File: src/rtl/arcade_input_mapper.sv
// Maps PS/2 key events and joysticks to per-player arcade buttons: optional rotation, coin pulses, cheat.
// Optional autofire is enabled by defining ARCADE_INPUT_AUTOFIRE_EN.
module arcade_input_mapper #(
  parameter int          PLAYERS       = 2,
  parameter logic [15:0] COIN_CYCLES   = 16'd60000,
  parameter bit          COIN_ON_START = 1'b1
`ifdef ARCADE_INPUT_AUTOFIRE_EN
  , parameter logic [15:0] AUTOFIRE_HALF = 16'd3000
`endif
) (
  input  logic                   clk_sys,
  input  logic                   reset,
  input  logic [10:0]            ps2_key,
  input  logic [16*PLAYERS-1:0]  joystick,
  input  logic                   rotate,
  output logic [PLAYERS-1:0]     btn_up,
  output logic [PLAYERS-1:0]     btn_down,
  output logic [PLAYERS-1:0]     btn_left,
  output logic [PLAYERS-1:0]     btn_right,
  output logic [PLAYERS-1:0]     btn_fire,
  output logic [PLAYERS-1:0]     btn_start,
  output logic [PLAYERS-1:0]     btn_coin,
  output logic                   btn_cheat
);

  localparam int K0_UP = 0, K0_DN = 1, K0_LF = 2, K0_RT = 3, K0_FA = 4, K0_FB = 5;
  localparam int K0_SA = 6, K0_SB = 7, K0_CN = 8, K_CHEAT = 9;
  localparam int K1_UP = 10, K1_DN = 11, K1_LF = 12, K1_RT = 13, K1_FR = 14;
  localparam int K1_SA = 15, K1_SB = 16, K1_CN = 17;
`ifdef ARCADE_INPUT_AUTOFIRE_EN
  localparam int K_ALT = 18;
  localparam int NK    = 19;
`else
  localparam int NK    = 18;
`endif

  logic              r_init;
  logic              r_toggle_prev;
  logic [NK-1:0]     r_keys;
  logic [PLAYERS-1:0] r_coin_prev;
  logic [15:0]       r_coin_cnt [PLAYERS];
`ifdef ARCADE_INPUT_AUTOFIRE_EN
  logic [15:0]       r_af_cnt [PLAYERS];
  logic [PLAYERS-1:0] r_af_ph;
  logic [PLAYERS-1:0] w_af_sel;
`endif

  logic              w_event;
  logic [8:0]        w_code;
  logic [NK-1:0]     w_match;
  logic [NK-1:0]     w_keys_nxt;
  logic [PLAYERS-1:0] w_up, w_down, w_left, w_right, w_fire, w_start, w_coin_src, w_coin_edge;
  logic              w_unused_jbits;

  // The first cycle after reset only samples the toggle/coin state, so nothing fires spuriously.
  assign w_event = r_init && (ps2_key[10] != r_toggle_prev);
  assign w_code  = ps2_key[8:0];

  always_comb begin
    w_match        = '0;
    w_match[K0_UP] = (ps2_key[7:0] == 8'h75);
    w_match[K0_DN] = (ps2_key[7:0] == 8'h72);
    w_match[K0_LF] = (ps2_key[7:0] == 8'h6B);
    w_match[K0_RT] = (ps2_key[7:0] == 8'h74);
    w_match[K0_FA] = (w_code == 9'h029);
    w_match[K0_FB] = (w_code == 9'h014);
    w_match[K0_SA] = (w_code == 9'h016);
    w_match[K0_SB] = (w_code == 9'h005);
    w_match[K0_CN] = (w_code == 9'h02E);
    w_match[K_CHEAT] = (w_code == 9'h003);
    w_match[K1_UP] = (w_code == 9'h02D);
    w_match[K1_DN] = (w_code == 9'h02B);
    w_match[K1_LF] = (w_code == 9'h023);
    w_match[K1_RT] = (w_code == 9'h034);
    w_match[K1_FR] = (w_code == 9'h01C);
    w_match[K1_SA] = (w_code == 9'h01E);
    w_match[K1_SB] = (w_code == 9'h006);
    w_match[K1_CN] = (w_code == 9'h036);
`ifdef ARCADE_INPUT_AUTOFIRE_EN
    w_match[K_ALT] = (w_code == 9'h011);
`endif
    w_keys_nxt = r_keys;
    if (w_event) begin
      for (int k = 0; k < NK; k++) begin
        if (w_match[k]) w_keys_nxt[k] = ps2_key[9];
      end
    end
  end

  always_comb begin
    w_unused_jbits = 1'b0;
    for (int p = 0; p < PLAYERS; p++) begin
      w_right[p] = joystick[16*p + 0];
      w_left[p]  = joystick[16*p + 1];
      w_down[p]  = joystick[16*p + 2];
      w_up[p]    = joystick[16*p + 3];
      w_fire[p]  = joystick[16*p + 4];
      w_start[p] = joystick[16*p + 5];
      w_coin_src[p] = joystick[16*p + 6];
      w_unused_jbits = w_unused_jbits ^ (^joystick[16*p + 8 +: 8]);
`ifdef ARCADE_INPUT_AUTOFIRE_EN
      w_af_sel[p] = joystick[16*p + 7];
      if (p == 0) w_af_sel[p] = w_af_sel[p] | w_keys_nxt[K_ALT];
`else
      w_unused_jbits = w_unused_jbits ^ joystick[16*p + 7];
`endif
      if (p == 0) begin
        w_up[p]    = w_up[p]    | w_keys_nxt[K0_UP];
        w_down[p]  = w_down[p]  | w_keys_nxt[K0_DN];
        w_left[p]  = w_left[p]  | w_keys_nxt[K0_LF];
        w_right[p] = w_right[p] | w_keys_nxt[K0_RT];
        w_fire[p]  = w_fire[p]  | w_keys_nxt[K0_FA] | w_keys_nxt[K0_FB];
        w_start[p] = w_start[p] | w_keys_nxt[K0_SA] | w_keys_nxt[K0_SB];
        w_coin_src[p] = w_coin_src[p] | w_keys_nxt[K0_CN];
      end
      if (p == 1) begin
        w_up[p]    = w_up[p]    | w_keys_nxt[K1_UP];
        w_down[p]  = w_down[p]  | w_keys_nxt[K1_DN];
        w_left[p]  = w_left[p]  | w_keys_nxt[K1_LF];
        w_right[p] = w_right[p] | w_keys_nxt[K1_RT];
        w_fire[p]  = w_fire[p]  | w_keys_nxt[K1_FR];
        w_start[p] = w_start[p] | w_keys_nxt[K1_SA] | w_keys_nxt[K1_SB];
        w_coin_src[p] = w_coin_src[p] | w_keys_nxt[K1_CN];
      end
      if (COIN_ON_START) w_coin_src[p] = w_coin_src[p] | w_start[p];
      // A new edge is ignored while the pulse runs, so a pulse is never extended.
      w_coin_edge[p] = r_init & w_coin_src[p] & ~r_coin_prev[p] & (r_coin_cnt[p] == 16'd0);
      btn_coin[p]    = (r_coin_cnt[p] != 16'd0);
    end
  end

  always_ff @(posedge clk_sys or posedge reset) begin
    if (reset) begin
      r_init        <= 1'b0;
      r_toggle_prev <= 1'b0;
      r_keys        <= '0;
      r_coin_prev   <= '0;
      btn_up        <= '0;
      btn_down      <= '0;
      btn_left      <= '0;
      btn_right     <= '0;
      btn_fire      <= '0;
      btn_start     <= '0;
      btn_cheat     <= 1'b0;
      for (int p = 0; p < PLAYERS; p++) r_coin_cnt[p] <= 16'd0;
`ifdef ARCADE_INPUT_AUTOFIRE_EN
      r_af_ph <= '0;
      for (int p = 0; p < PLAYERS; p++) r_af_cnt[p] <= 16'd0;
`endif
    end else begin
      r_init        <= 1'b1;
      r_toggle_prev <= ps2_key[10];
      r_keys        <= w_keys_nxt;
      r_coin_prev   <= w_coin_src;
      btn_up        <= rotate ? w_left  : w_up;
      btn_down      <= rotate ? w_right : w_down;
      btn_left      <= rotate ? w_down  : w_left;
      btn_right     <= rotate ? w_up    : w_right;
      btn_start     <= w_start;
      btn_cheat     <= w_keys_nxt[K_CHEAT];
      for (int p = 0; p < PLAYERS; p++) begin
        if (w_coin_edge[p])            r_coin_cnt[p] <= COIN_CYCLES;
        else if (r_coin_cnt[p] != 16'd0) r_coin_cnt[p] <= r_coin_cnt[p] - 16'd1;
      end
`ifdef ARCADE_INPUT_AUTOFIRE_EN
      for (int p = 0; p < PLAYERS; p++) begin
        if (w_fire[p] && w_af_sel[p]) begin
          btn_fire[p] <= ~r_af_ph[p];
          if (r_af_cnt[p] == AUTOFIRE_HALF - 16'd1) begin
            r_af_cnt[p] <= 16'd0;
            r_af_ph[p]  <= ~r_af_ph[p];
          end else begin
            r_af_cnt[p] <= r_af_cnt[p] + 16'd1;
          end
        end else begin
          btn_fire[p] <= w_fire[p];
          r_af_cnt[p] <= 16'd0;
          r_af_ph[p]  <= 1'b0;
        end
      end
`else
      btn_fire <= w_fire;
`endif
    end
  end

endmodule

File: config.mk
export PLATFORM = ihp-sg13g2
export DESIGN_NAME = arcade_input_mapper
export DESIGN_NICKNAME = d
export VERILOG_FILES = /design/src/rtl/arcade_input_mapper.sv
export SDC_FILE = /design/constraint.sdc
export NUM_CORES = 1
export LEC_CHECK = 0
export ABC_AREA = 1
export BUFFER_PORTS_ARGS = -buffer_cell sg13g2_buf_1
export CAP_MARGIN = 20
export CELL_PAD_IN_SITES_DETAIL_PLACEMENT = 0
export CELL_PAD_IN_SITES_GLOBAL_PLACEMENT = 2
export CORE_ASPECT_RATIO = 0.7
export CORE_MARGIN = 24
export CORE_UTILIZATION = 39
export DETAILED_ROUTE_END_ITERATION = 16
export MAX_ROUTING_LAYER = Metal4
export PLACE_DENSITY_LB_ADDON = 0.1
export SETUP_SLACK_MARGIN = 0.1
export SYNTH_ARGS = -nofsm -noshare
export SYNTH_HDL_FRONTEND = slang
export SYNTH_SLANG_ARGS = --single-unit
File: constraint.sdc
create_clock -name clk_sys -period 3.8 [get_ports clk_sys]
set_input_delay 0 -clock clk_sys [delete_from_list [all_inputs] [get_ports clk_sys]]
set_output_delay 0 -clock clk_sys [all_outputs]
set_load 0.01 [all_outputs]
==> metrics.md, run 1 <==
| Metric | Value |
|---|---|
| Diodes inserted | 0 |
| Failing checks | fanout limit |
| DP HPWL | 7.53 mm |
| Total negative slack | 0 ns |
| CTS max path bufs | 2 |
| DRC Markers | 0 |
| Reg2reg end | r_coin_cnt[11] |
| TAP cells | 0 |
| Total number of yosys warnings | 1 |
| Finished Cell Area | 7040 um2 |
| Post-DP Area | 5870 um2 |
| Worst path cell trace | nor2_2 -> nand3_1 -> nor3_2 -> nand4_1 -> nor3_2 -> nand4_1 -> inv_4 -> buf_1 -> a21oi_1 |
| Syn Area/Cell | 16.5 um2 |
| Top_reg_cell synth | dfrbpq_1 |
| Number of synthesized register bits | 66 |
| Post-route ant nets | 0 |
| Cells after Synth | 336 |
| Placer Congestion | 0.607 |
| Worst-skew pair later-pin latency | 0.29 ns |
| Most frequent cell after synthesis | dfrbpq_1 |
| Top post-synthesis cells by area | dfrbpq_1 (58%), nand2_1 (6.9%), a21oi_1 (4.7%) |
| # IOs | 61 |
| Die Ht | 148 um |
| Worst-Margin Slew | 0.581 ns |
| Synth cell types | 27 |
| Total power | 1.90 mW |
| Area grow syn2layout | 26.9% |
| DIE WIDTH | 191 um |
| # Post-CTS Setup Buffers | 0 |
| FF-to-FF Start | r_coin_cnt[0] |
| Slowest cell delay on critical path | 0.50 ns |
| WP data required | 3.96 ns |
| Critical Path Slowest Stage Cell | nand4_1 |
| Seq/Total Area, Yosys | 58.3% |
| Clock tree sinks | 66 |
| Final count of pins violating max slew | 0 |
| Wire length on Metal2 | 5.09 mm |
| R2r setup slk | 1.62 ns |
| Setup violators final | 0 |
| Drt pass-1 iters | 4 |
| Hold Fails Final Rpt | 0 |
| Nets | 474 |
| Reg2reg path depth | 9 |
| CP startpoint kind | flip-flop |
| Setup WS post-layout | 1.62 ns |
| Critical hold path startpoint | ps2_key[4] |
| Num CTS Buffers | 17 |
| Hold endpoint | r_keys[2] |
| Initial Util | 41.3% |
| Post-Syn Area | 5550 um2 |
| Fillcell total | 748 |
| Synth area leader | dfrbpq_1 |
| H-tree depth | 4 |
| CP Class | flip-flop to flip-flop |
| Crit path DAT | 2.35 ns |
| CTS tree | built |
| PortBufs | 42 |
| Core box area | 13400 um2 |
| Minimum clock period | 2.18 ns |
| Peak VDD IR | 3800 uV |
| Vias in the first global route | 2650 |
| Worst Hold Class | input port to flip-flop |
| Core Util, Final | 52.4% |
| Via count | 2455 |
| DR WL/cell | 22.9 um |
| RSZ-0062 raised after global routing | false |
| Power Density | 269 nW/um2 |
| Clock Tree Root | buf_8 |
| Crit. End Element | flip-flop |
| Dpl ws | 1.56 ns |
| FP Rows | 25 |
| Initial antenna violation count | 0 |
| Max-fanout violation count | 1 |
| First-pass GRT wire length | 16.5 mm |
| Synthesized Nets | 382 |
| Peak Freq | 458 MHz |
| Post-CTS Resized | 0 |
| Status | finished, violations left |
| Hold_buf cts | 21 |
| Leakage Power | 448 nW |
| Metal3 WL | 4.92 mm |
| Cells on Worst Hold Path | 4 |
| Period utilization | 57.5% |
| Ratio of cells with drive above 1 in the final layout | 6.59% |
| Die ar. | 28200 um2 |
| Routed WL | 10.1 mm |
| Post-synth top area share | 58.3% |
| Metal4 wire length | 81 um |
| Slew margin rel. | 76.8% |
| Max-Cap Viols | 0 |
| Vias per cell | 5.58 |
| Overflow after GRT | 0 |
| Largest net degree at the start of global routing | 17 |
| Gr usage total | 7.33% |
| Top cells by instance count after synthesis | dfrbpq_1 (66), nand2_1 (53), inv_1 (42), nor2_1 (35), a21oi_1 (29) |
| Crit-path max FO | 8 |
| Worst-case clock skew | 0.00743 ns |
| Clock-pin transition on the worst setup and hold timing paths | 0.03 ns |
| 1st-iter DRT viols | 166 |
[power by group]
group          switching, mW  total, mW  internal (mW)
registers            0.00236      0.925          0.922
clock network          0.264      0.904          0.640
logic                 0.0375     0.0674         0.0299
[sequential cells by signal, summed over array words and instances, names as in the netlist, 2 cells and up]
| name | flops |
|---|---|
| btn_up | 2 |
| r_coin_cnt | 32 |
| r_keys | 18 |
| btn_down | 2 |
| r_coin_prev | 2 |
| btn_left | 2 |
| btn_start | 2 |
| btn_fire | 2 |
| btn_right | 2 |
[worst max-delay path, delay by kind of cell (launching register included)]
kind,cells,cell delay [ns]
simple gates,6,1.51
compound gates,1,0.10
buf+inv,2,0.27
flops,1,0.19
[area by class of cell]
cell class,count,area (um2),share of cell area [%]
Sequential cell,66,3230,45.9
Multi-Input combinational cell,220,1960,27.8
Timing Repair Buffer,78,757,10.7
Clock buffer,17,749,10.6
Inverter,44,258,3.66
Clock inverter,14,76.2,1.08
Tie cell,1,7.26,0.103
[worst max path at each step]
| stage | from | to | slack (ns) | depth (start not counted) |
|---|---|---|---|---|
| after global routing | r_coin_cnt[0] | r_coin_cnt[11] | 1.28 | 9 |
| final | r_coin_cnt[0] | r_coin_cnt[11] | 1.62 | 9 |
| after floorplan | r_coin_cnt[16] | r_coin_cnt[27] | 2.33 | 10 |
| after CTS | r_coin_cnt[16] | btn_coin[0] | 1.50 | 7 |
| after global placement | r_coin_cnt[16] | r_coin_cnt[25] | 1.60 | 9 |
| after detailed placement | r_coin_cnt[16] | r_coin_cnt[19] | 1.56 | 9 |
[metal layers]
| layer | part of all wire, % | GRT usage (%) |
|---|---|---|
| Metal4 | 0.80 | 0 |
| Metal5 | 0 | - |
| Metal2 | 50 | 12.4 |
| Metal3 | 49 | 9.06 |
[cells by family after synthesis]
| logic type | share of synthesized area [%] |
|---|---|
| and+or+nand+nor | 23.9 |
| xor gates and xnor gates | 1.83 |
| DFF | 58.3 |
| AOI/OAI and AO/OA | 9.62 |
| other | 0.131 |
| buffers and inverters | 6.25 |
[through the flow]
stage               cells  hold WS [ns]
global placement      388         0.121
global route          440        0.0516
finish                440        0.0179
detailed placement    388         0.117
CTS                   440        0.0150
floorplan             336        0.0322
[cell usage in the layout (no fill, tap or decap), drive strengths merged, types with 3 or more instances in the layout]
| cell type | count |
|---|---|
| xor2 | 4 |
| nor4 | 6 |
| nand3 | 19 |
| dlygate4sd3 | 21 |
| nor2 | 38 |
| inv | 58 |
| nand2 | 53 |
| nand4 | 9 |
| buf | 74 |
| o21ai | 25 |
| a21oi | 32 |
| nor2b | 5 |
| or2 | 4 |
| nand2b | 5 |
| dfrbpq | 66 |
| xnor2 | 3 |
| and2 | 4 |
| nor3 | 11 |
Note: power is estimated with default switching activity, not from simulation.
==> inputs of run 2 (changes only) <==
- CORE_UTILIZATION: 39 -> 36
- clock period: 3.8 -> 2.17 ns (I/O delays scaled with it)
==> metrics.md, run 2 (synthesis gave the netlist of run 1 again) <==
| Metric | Value |
|---|---|
| Status | finished, violations left (unchanged) |
| Failing checks | fanout limit (unchanged) |
| Setup violators final | 0 (unchanged) |
| Peak VDD IR | 3920 uV (was 3800 uV) |
| Drt pass-1 iters | 4 (unchanged) |
| Post-CTS Resized | 0 (unchanged) |
| Max-fanout violation count | 1 (unchanged) |
| R2r setup slk | 0.37 ns (was 1.62 ns) |
| Initial Util | 38.1% (was 41.3%) |
| Worst-skew pair later-pin latency | 0.30 ns (was 0.29 ns) |
| Hold Fails Final Rpt | 0 (unchanged) |
| TAP cells | 0 (unchanged) |
| DIE WIDTH | 196 um (was 191 um) |
| # IOs | 61 (unchanged) |
| Max-Cap Viols | 0 (unchanged) |
| Minimum clock period | 1.83 ns |
| Die ar. | 29800 um2 (was 28200 um2) |
| Worst-Margin Slew | 0.391 ns (was 0.581 ns) |
| Gate power share | 3.6% (about the same) |
| Routed WL | 10.1 mm (about the same) |
| H-tree depth | 4 (unchanged) |
| RSZ-0062 raised after global routing | false (unchanged) |
| Via count | 2449 (was 2455) |
| Worst-case clock skew | 0.00814 ns (was 0.00743 ns) |
| Clock tree sinks | 66 (unchanged) |
| First-pass GRT wire length | 16.3 mm (was 16.5 mm) |
| Largest net degree at the start of global routing | 17 (unchanged) |
| Leakage Power | 515 nW (was 448 nW) |
| Core box area | 14600 um2 (was 13400 um2) |
| Fillcell total | 851 (was 748) |
| Nets | 479 (was 474) |
| Commonest non-fill, non-tap cell in the layout | dfrbpq_1 (unchanged) |
| Ratio of cells with drive above 1 in the final layout | 6.74% (was 6.59%) |
| CTS tree | built (unchanged) |
| Slew margin rel. | 84.4% (was 76.8%) |
| DR WL/cell | 22.7 um (was 22.9 um) |
| Num CTS Buffers | 17 (unchanged) |
| Clock power share | 47.5% (was 47.7%) |
| Overflow after GRT | 0 (unchanged) |
| Total power | 3.31 mW (was 1.90 mW) |
| Largest regs | r_coin_cnt (32), r_keys (18) (unchanged) |
| Post-DP Area | 5890 um2 (was 5870 um2) |
| Sw Pwr | 0.525 mW (was 0.304 mW) |
| Worst Hold Class | input port to flip-flop (unchanged) |
| Commonest cells after routing, fill and taps aside | dfrbpq_1 (66), buf_1 (60), inv_1 (56) (was dfrbpq_1 (66), buf_1 (57), inv_1 (56)) |
| Clock Tree Root | buf_8 (unchanged) |
| Crit-path max FO | 7 (was 8) |
| CTS max path bufs | 2 (unchanged) |
| Crit. End Element | output pin (was flip-flop) |
| Die Ht | 152 um (was 148 um) |
| Crit path DAT | 1.83 ns (was 2.35 ns) |
| PortBufs | 42 (unchanged) |
| Finished Cell Area | 7090 um2 (was 7040 um2) |
| Total negative slack | 0 ns (unchanged) |
| Final count of pins violating max slew | 0 (unchanged) |
| Max FFs per register | 32 (unchanged) |
| Flop pwr share | 48.9% (was 48.8%) |
| DP HPWL | 7.52 mm (was 7.53 mm) |
| Peak Freq | 547 MHz |
| Internal power | 2.79 mW (was 1.59 mW) |
| WP data required | 2.17 ns (was 3.96 ns) |
| Area grow syn2layout | 27.8% (was 26.9%) |
| DRC Markers | 0 (unchanged) |
| Period utilization | 84.3% |
| Initial antenna violation count | 0 (unchanged) |
| Vias per cell | 5.50 (was 5.58) |
| Placer Congestion | 0.602 (was 0.607) |
| 1st-iter DRT viols | 131 (was 166) |
| CP startpoint kind | flip-flop (unchanged) |
| CP Class | flip-flop to output pin (was flip-flop to flip-flop) |
| Diodes inserted | 0 (unchanged) |
| FP Rows | 26 (was 25) |
| Gr usage total | 6.81% (was 7.33%) |
| Post-route ant nets | 0 (unchanged) |
| Clock-pin transition on the worst setup and hold timing paths | 0.03 ns (about the same) |
| Vias in the first global route | 2641 (was 2650) |
| Power Density | 468 nW/um2 (was 269 nW/um2) |
| Biggest register | r_coin_cnt (unchanged) |
| Switching share of power | 15.8% (was 16.0%) |
## run 2: cell count changes in the layout (fill, tap and decap cells not counted)
cell           previous run  this run
dlygate4sd3_1            21        22
buf_1                    57        60
buf_2                     0         1
## run 2: timing repair
action / CTS / global route
setup buffers: 0 / 1
setup endpoints to repair: 0 / 1
hold buffers: 22 / 0
endpoints found under the hold margin: 17 / 0
## run 2: worst paths after layout
kind                                       end  depth (start not counted)            from
worst max-delay path               btn_coin[0]                          8  r_coin_cnt[16]
min in group asynchronous            r_keys[3]                          2           reset
max in group asynchronous       r_coin_cnt[24]                          4           reset
worst min register to register  r_coin_cnt[16]                          1  r_coin_cnt[16]
worst max register to register  r_coin_cnt[22]                         10  r_coin_cnt[16]
worst min-delay path                 r_keys[2]                          4      ps2_key[4]
## run 2: metrics by stage
stage          setup slack (ns)  instances  hold WS (ns)  util, %
3_3_place_gp              0.373        391         0.130     40.4
3_5_place_dp              0.355        391         0.132     40.4
4_1_cts                   0.244        444        0.0249     48.6
6_report                  0.341        445        0.0330     48.6
2_1_floorplan             0.703        336        0.0322        -
5_1_grt                   0.128        445        0.0619     48.6
## run 2: power groups by stage
stage	combinational [mW]	sequential [mW]	clock [mW]
global placement	0.0954	1.63	0
finish	0.120	1.62	1.58
floorplan	0.0462	1.64	0
CTS	0.121	1.62	1.61
global route	0.135	1.62	1.66
detailed placement	0.0953	1.63	0
## run 2: layout make-up
class	count	area, um2	area share, %
Inverter	44	258	3.64
Multi-Input combinational cell	220	1960	27.6
Tie cell	1	7.26	0.102
Sequential cell	66	3230	45.6
Clock buffer	17	749	10.6
Clock inverter	14	76.2	1.08
Timing Repair Buffer	83	804	11.3
## run 2: routing by layer
layer,up-vias,wire [um],part of all wire (%),global-route usage (%)
Metal4,0,53,0.52,0
Metal3,13,5390,53,9.49
Metal5,-,0,0,-
Metal1,1363,-,-,-
Metal2,1073,4670,46,10.2
## run 2: critical path, stage by stage, from the launching register on
cell	delay, ns
dfrbpq_1	0.19
nor2_2	0.10
nand3_1	0.20
nor3_2	0.18
nand4_1	0.19
nor3_2	0.21
nand4_1	0.12
buf_1	0.21
buf_1	0.13
==> inputs of run 3 (changes only) <==
- ABC_AREA: 1 -> 0
- CORE_UTILIZATION: 36 -> 34
- clock period: 2.17 -> 1.5 ns (I/O delays scaled with it)
==> metrics.md, run 3 <==
| Metric | Value |
|---|---|
| Status | finished, violations left (unchanged) |
| Failing checks | fanout limit (unchanged) |
| PortBufs | 42 (unchanged) |
| Diodes inserted | 0 (unchanged) |
| Mux cell area share after synthesis | 4.63% (was 0%) |
| Max FFs per register | 32 (unchanged) |
| Post-route ant nets | 0 (unchanged) |
| Gr usage total | 7.03% (was 6.81%) |
| Ratio of cells with drive above 1 in the final layout | 10.7% (was 6.74%) |
| Core box area | 16600 um2 (was 14600 um2) |
| Post-synthesis simple-gate area fraction | 25.7% (was 23.9%) |
| Slew margin rel. | 90.2% (was 84.4%) |
| Seq/Total Area, Yosys | 55.0% (was 58.3%) |
| Hold Fails Final Rpt | 0 (unchanged) |
| Total number of yosys warnings | 1 (unchanged) |
| # IOs | 61 (unchanged) |
| Period utilization | 91.8% |
| Synth area leader | dfrbpq_1 (unchanged) |
| Initial antenna violation count | 0 (unchanged) |
| Power Density | 617 nW/um2 (was 468 nW/um2) |
| Peak VDD IR | 8230 uV (was 3920 uV) |
| Nets | 503 (was 479) |
| Vias per cell | 5.72 (was 5.50) |
| Post-Syn Area | 5880 um2 (was 5550 um2) |
| Max-Cap Viols | 0 (unchanged) |
| Vias in the first global route | 2953 (was 2641) |
| First-pass GRT wire length | 18.3 mm (was 16.3 mm) |
| Max-fanout violation count | 1 (unchanged) |
| Largest regs | r_coin_cnt (32), r_keys (18) (unchanged) |
| CP startpoint kind | flip-flop (unchanged) |
| Worst-Margin Slew | 0.247 ns (was 0.391 ns) |
| DR WL/cell | 24.4 um (was 22.7 um) |
| Worst Hold Class | input port to flip-flop (unchanged) |
| Clock Tree Root | buf_8 (unchanged) |
| DP HPWL | 8.68 mm (was 7.52 mm) |
| Number of synthesized register bits | 66 (unchanged) |
| Routed WL | 11.4 mm (was 10.1 mm) |
| H-tree depth | 4 (unchanged) |
| DIE WIDTH | 205 um (was 196 um) |
| FF-to-FF Start | r_toggle_prev (was r_coin_cnt[16]) |
| Die Ht | 158 um (was 152 um) |
| Clock-pin transition on the worst setup and hold timing paths | 0.03 ns (about the same) |
| Peak Freq | 727 MHz |
| Commonest non-fill, non-tap cell in the layout | buf_1 (was dfrbpq_1) |
| Worst-case clock skew | 0.00339 ns (was 0.00814 ns) |
| Crit. End Element | flip-flop (was output pin) |
| Placer Congestion | 0.595 (was 0.602) |
| Worst-skew pair later-pin latency | 0.29 ns (was 0.30 ns) |
| Post-synth top area share | 55.0% (was 58.3%) |
| Die ar. | 32400 um2 (was 29800 um2) |
| Via count | 2681 (was 2449) |
| Top_reg_cell synth | dfrbpq_1 (unchanged) |
| Overflow after GRT | 0 (unchanged) |
| Total power | 4.76 mW (was 3.31 mW) |
| Biggest register | r_coin_cnt (unchanged) |
| WP data required | 1.65 ns (was 2.17 ns) |
| Commonest cells after routing, fill and taps aside | buf_1 (84), dfrbpq_1 (64), inv_1 (38) (was dfrbpq_1 (66), buf_1 (60), inv_1 (56)) |
| Xor/xnor share of the synthesized area | 2.96% (was 1.83%) |
| Area grow syn2layout | 31.2% (was 27.8%) |
| Crit path DAT | 1.53 ns (was 1.83 ns) |
| Synth cell types | 31 (was 27) |
| Top post-synthesis cells by area | dfrbpq_1 (55%), nor2_1 (4.7%), mux2_1 (4.6%) (was dfrbpq_1 (58%), nand2_1 (6.9%), a21oi_1 (4.7%)) |
| Synthesized Nets | 382 (unchanged) |
| Setup violators final | 0 (unchanged) |
| Cells after Synth | 336 (unchanged) |
| CTS max path bufs | 2 (unchanged) |
| Drt pass-1 iters | 4 (unchanged) |
| Critical path origin | r_toggle_prev (was r_coin_cnt[16]) |
| Num CTS Buffers | 17 (unchanged) |
| Syn Area/Cell | 17.5 um2 (was 16.5 um2) |
| 1st-iter DRT viols | 79 (was 131) |
| RSZ-0062 raised after global routing | true (was false) |
| CP Class | flip-flop to flip-flop (was flip-flop to output pin) |
| Initial Util | 35.4% (was 38.1%) |
| Largest net degree at the start of global routing | 17 (unchanged) |
| TAP cells | 0 (unchanged) |
| Top cells by instance count after synthesis | dfrbpq_1 (66), nor2_1 (38), inv_1 (24), nand2_1 (22), nor3_1 (20) (was dfrbpq_1 (66), nand2_1 (53), inv_1 (42), nor2_1 (35), a21oi_1 (29)) |
| Clock tree sinks | 66 (unchanged) |
| FP Rows | 28 (was 26) |
| Leakage Power | 598 nW (was 515 nW) |
| Post-synthesis compound-gate area fraction | 8.32% (was 9.62%) |
| Most frequent cell after synthesis | dfrbpq_1 (unchanged) |
| Minimum clock period | 1.38 ns |
| Largest family of logic cells by synthesized area | simple AND/OR/NAND/NOR gates (unchanged) |
| Total negative slack | 0 ns (unchanged) |
| Crit-path max FO | 4 (was 7) |
| Final count of pins violating max slew | 0 (unchanged) |
| Fillcell total | 1009 (was 851) |
| DRC Markers | 0 (unchanged) |
| Critical hold path startpoint | rotate (was ps2_key[4]) |
| CTS tree | built (unchanged) |
## run 3: worst paths after layout
check	endpoint	slack (ns)	cells after the start
min	btn_left[1]	0.02	3
min reg2reg	r_coin_cnt[24]	0.28	2
max	r_coin_cnt[22]	0.12	9
min in group asynchronous	r_coin_cnt[19]	0.06	2
max in group asynchronous	r_keys[2]	1.01	4
max reg2reg	r_coin_cnt[22]	0.12	9
## run 3: layout make-up
| cell class | count | area, um2 | area share, % |
|---|---|---|---|
| Clock inverter | 14 | 76.2 | 0.988 |
| Clock buffer | 17 | 749 | 9.72 |
| Multi-Input combinational cell | 237 | 2550 | 33.1 |
| Timing Repair Buffer | 108 | 945 | 12.3 |
| Sequential cell | 66 | 3240 | 42.0 |
| Inverter | 26 | 149 | 1.93 |
| Tie cell | 1 | 7.26 | 0.0941 |
## run 3: repair_timing
action,CTS,global route
endpoints found under the hold margin,12,0
pin swaps,4,18
setup buffers,5,12
resized for setup,3,19
hold buffers,12,0
endpoints found under the setup margin,11,34
## run 3: per-stage QoR
step | util (%) | hold slack [ns] | setup slack (ns) | area, um2 | cells
6_report | 46.4 | 0.0244 | 0.124 | 7710 | 469
3_5_place_dp | 38.7 | 0.136 | 0.0542 | 6430 | 409
5_1_grt | 46.4 | 0.0316 | 0.0280 | 7710 | 469
3_3_place_gp | 38.7 | 0.131 | 0.0521 | 6430 | 409
2_1_floorplan | - | 0.0322 | 0.117 | 5880 | 336
4_1_cts | 45.2 | 0.00896 | 0.0950 | 7500 | 457
## run 3: metal layers
metal | routed length (um) | vias to the layer above | GRT usage, %
Metal1 | - | 1482 | -
Metal2 | 5630 | 1197 | 10.9
Metal3 | 5790 | 2 | 9.43
Metal4 | 8 | 0 | 0
Metal5 | 0 | - | -
## run 3: worst max-delay path, stage by stage (launching register included)
cell and delay (ns):
dfrbpq_2 0.19, xor2_1 0.15, nand4_1 0.14, buf_1 0.10, or4_1 0.16, a221oi_1 0.14
buf_2 0.13, buf_8 0.08, nand2b_1 0.07, nand4_1 0.09
## run 3: report_power, final
| part | internal, mW | total, mW | switching (mW) |
|---|---|---|---|
| Clock | 1.62 | 2.28 | 0.656 |
| Sequential | 2.30 | 2.31 | 0.00554 |
| Combinational | 0.0775 | 0.174 | 0.0962 |
## run 3: cell families after synthesis
group,after synthesis
compound gates,47
simple gates,163
flops,66
mux,15
xor+xnor,12
other cells,1
buf+inv,32
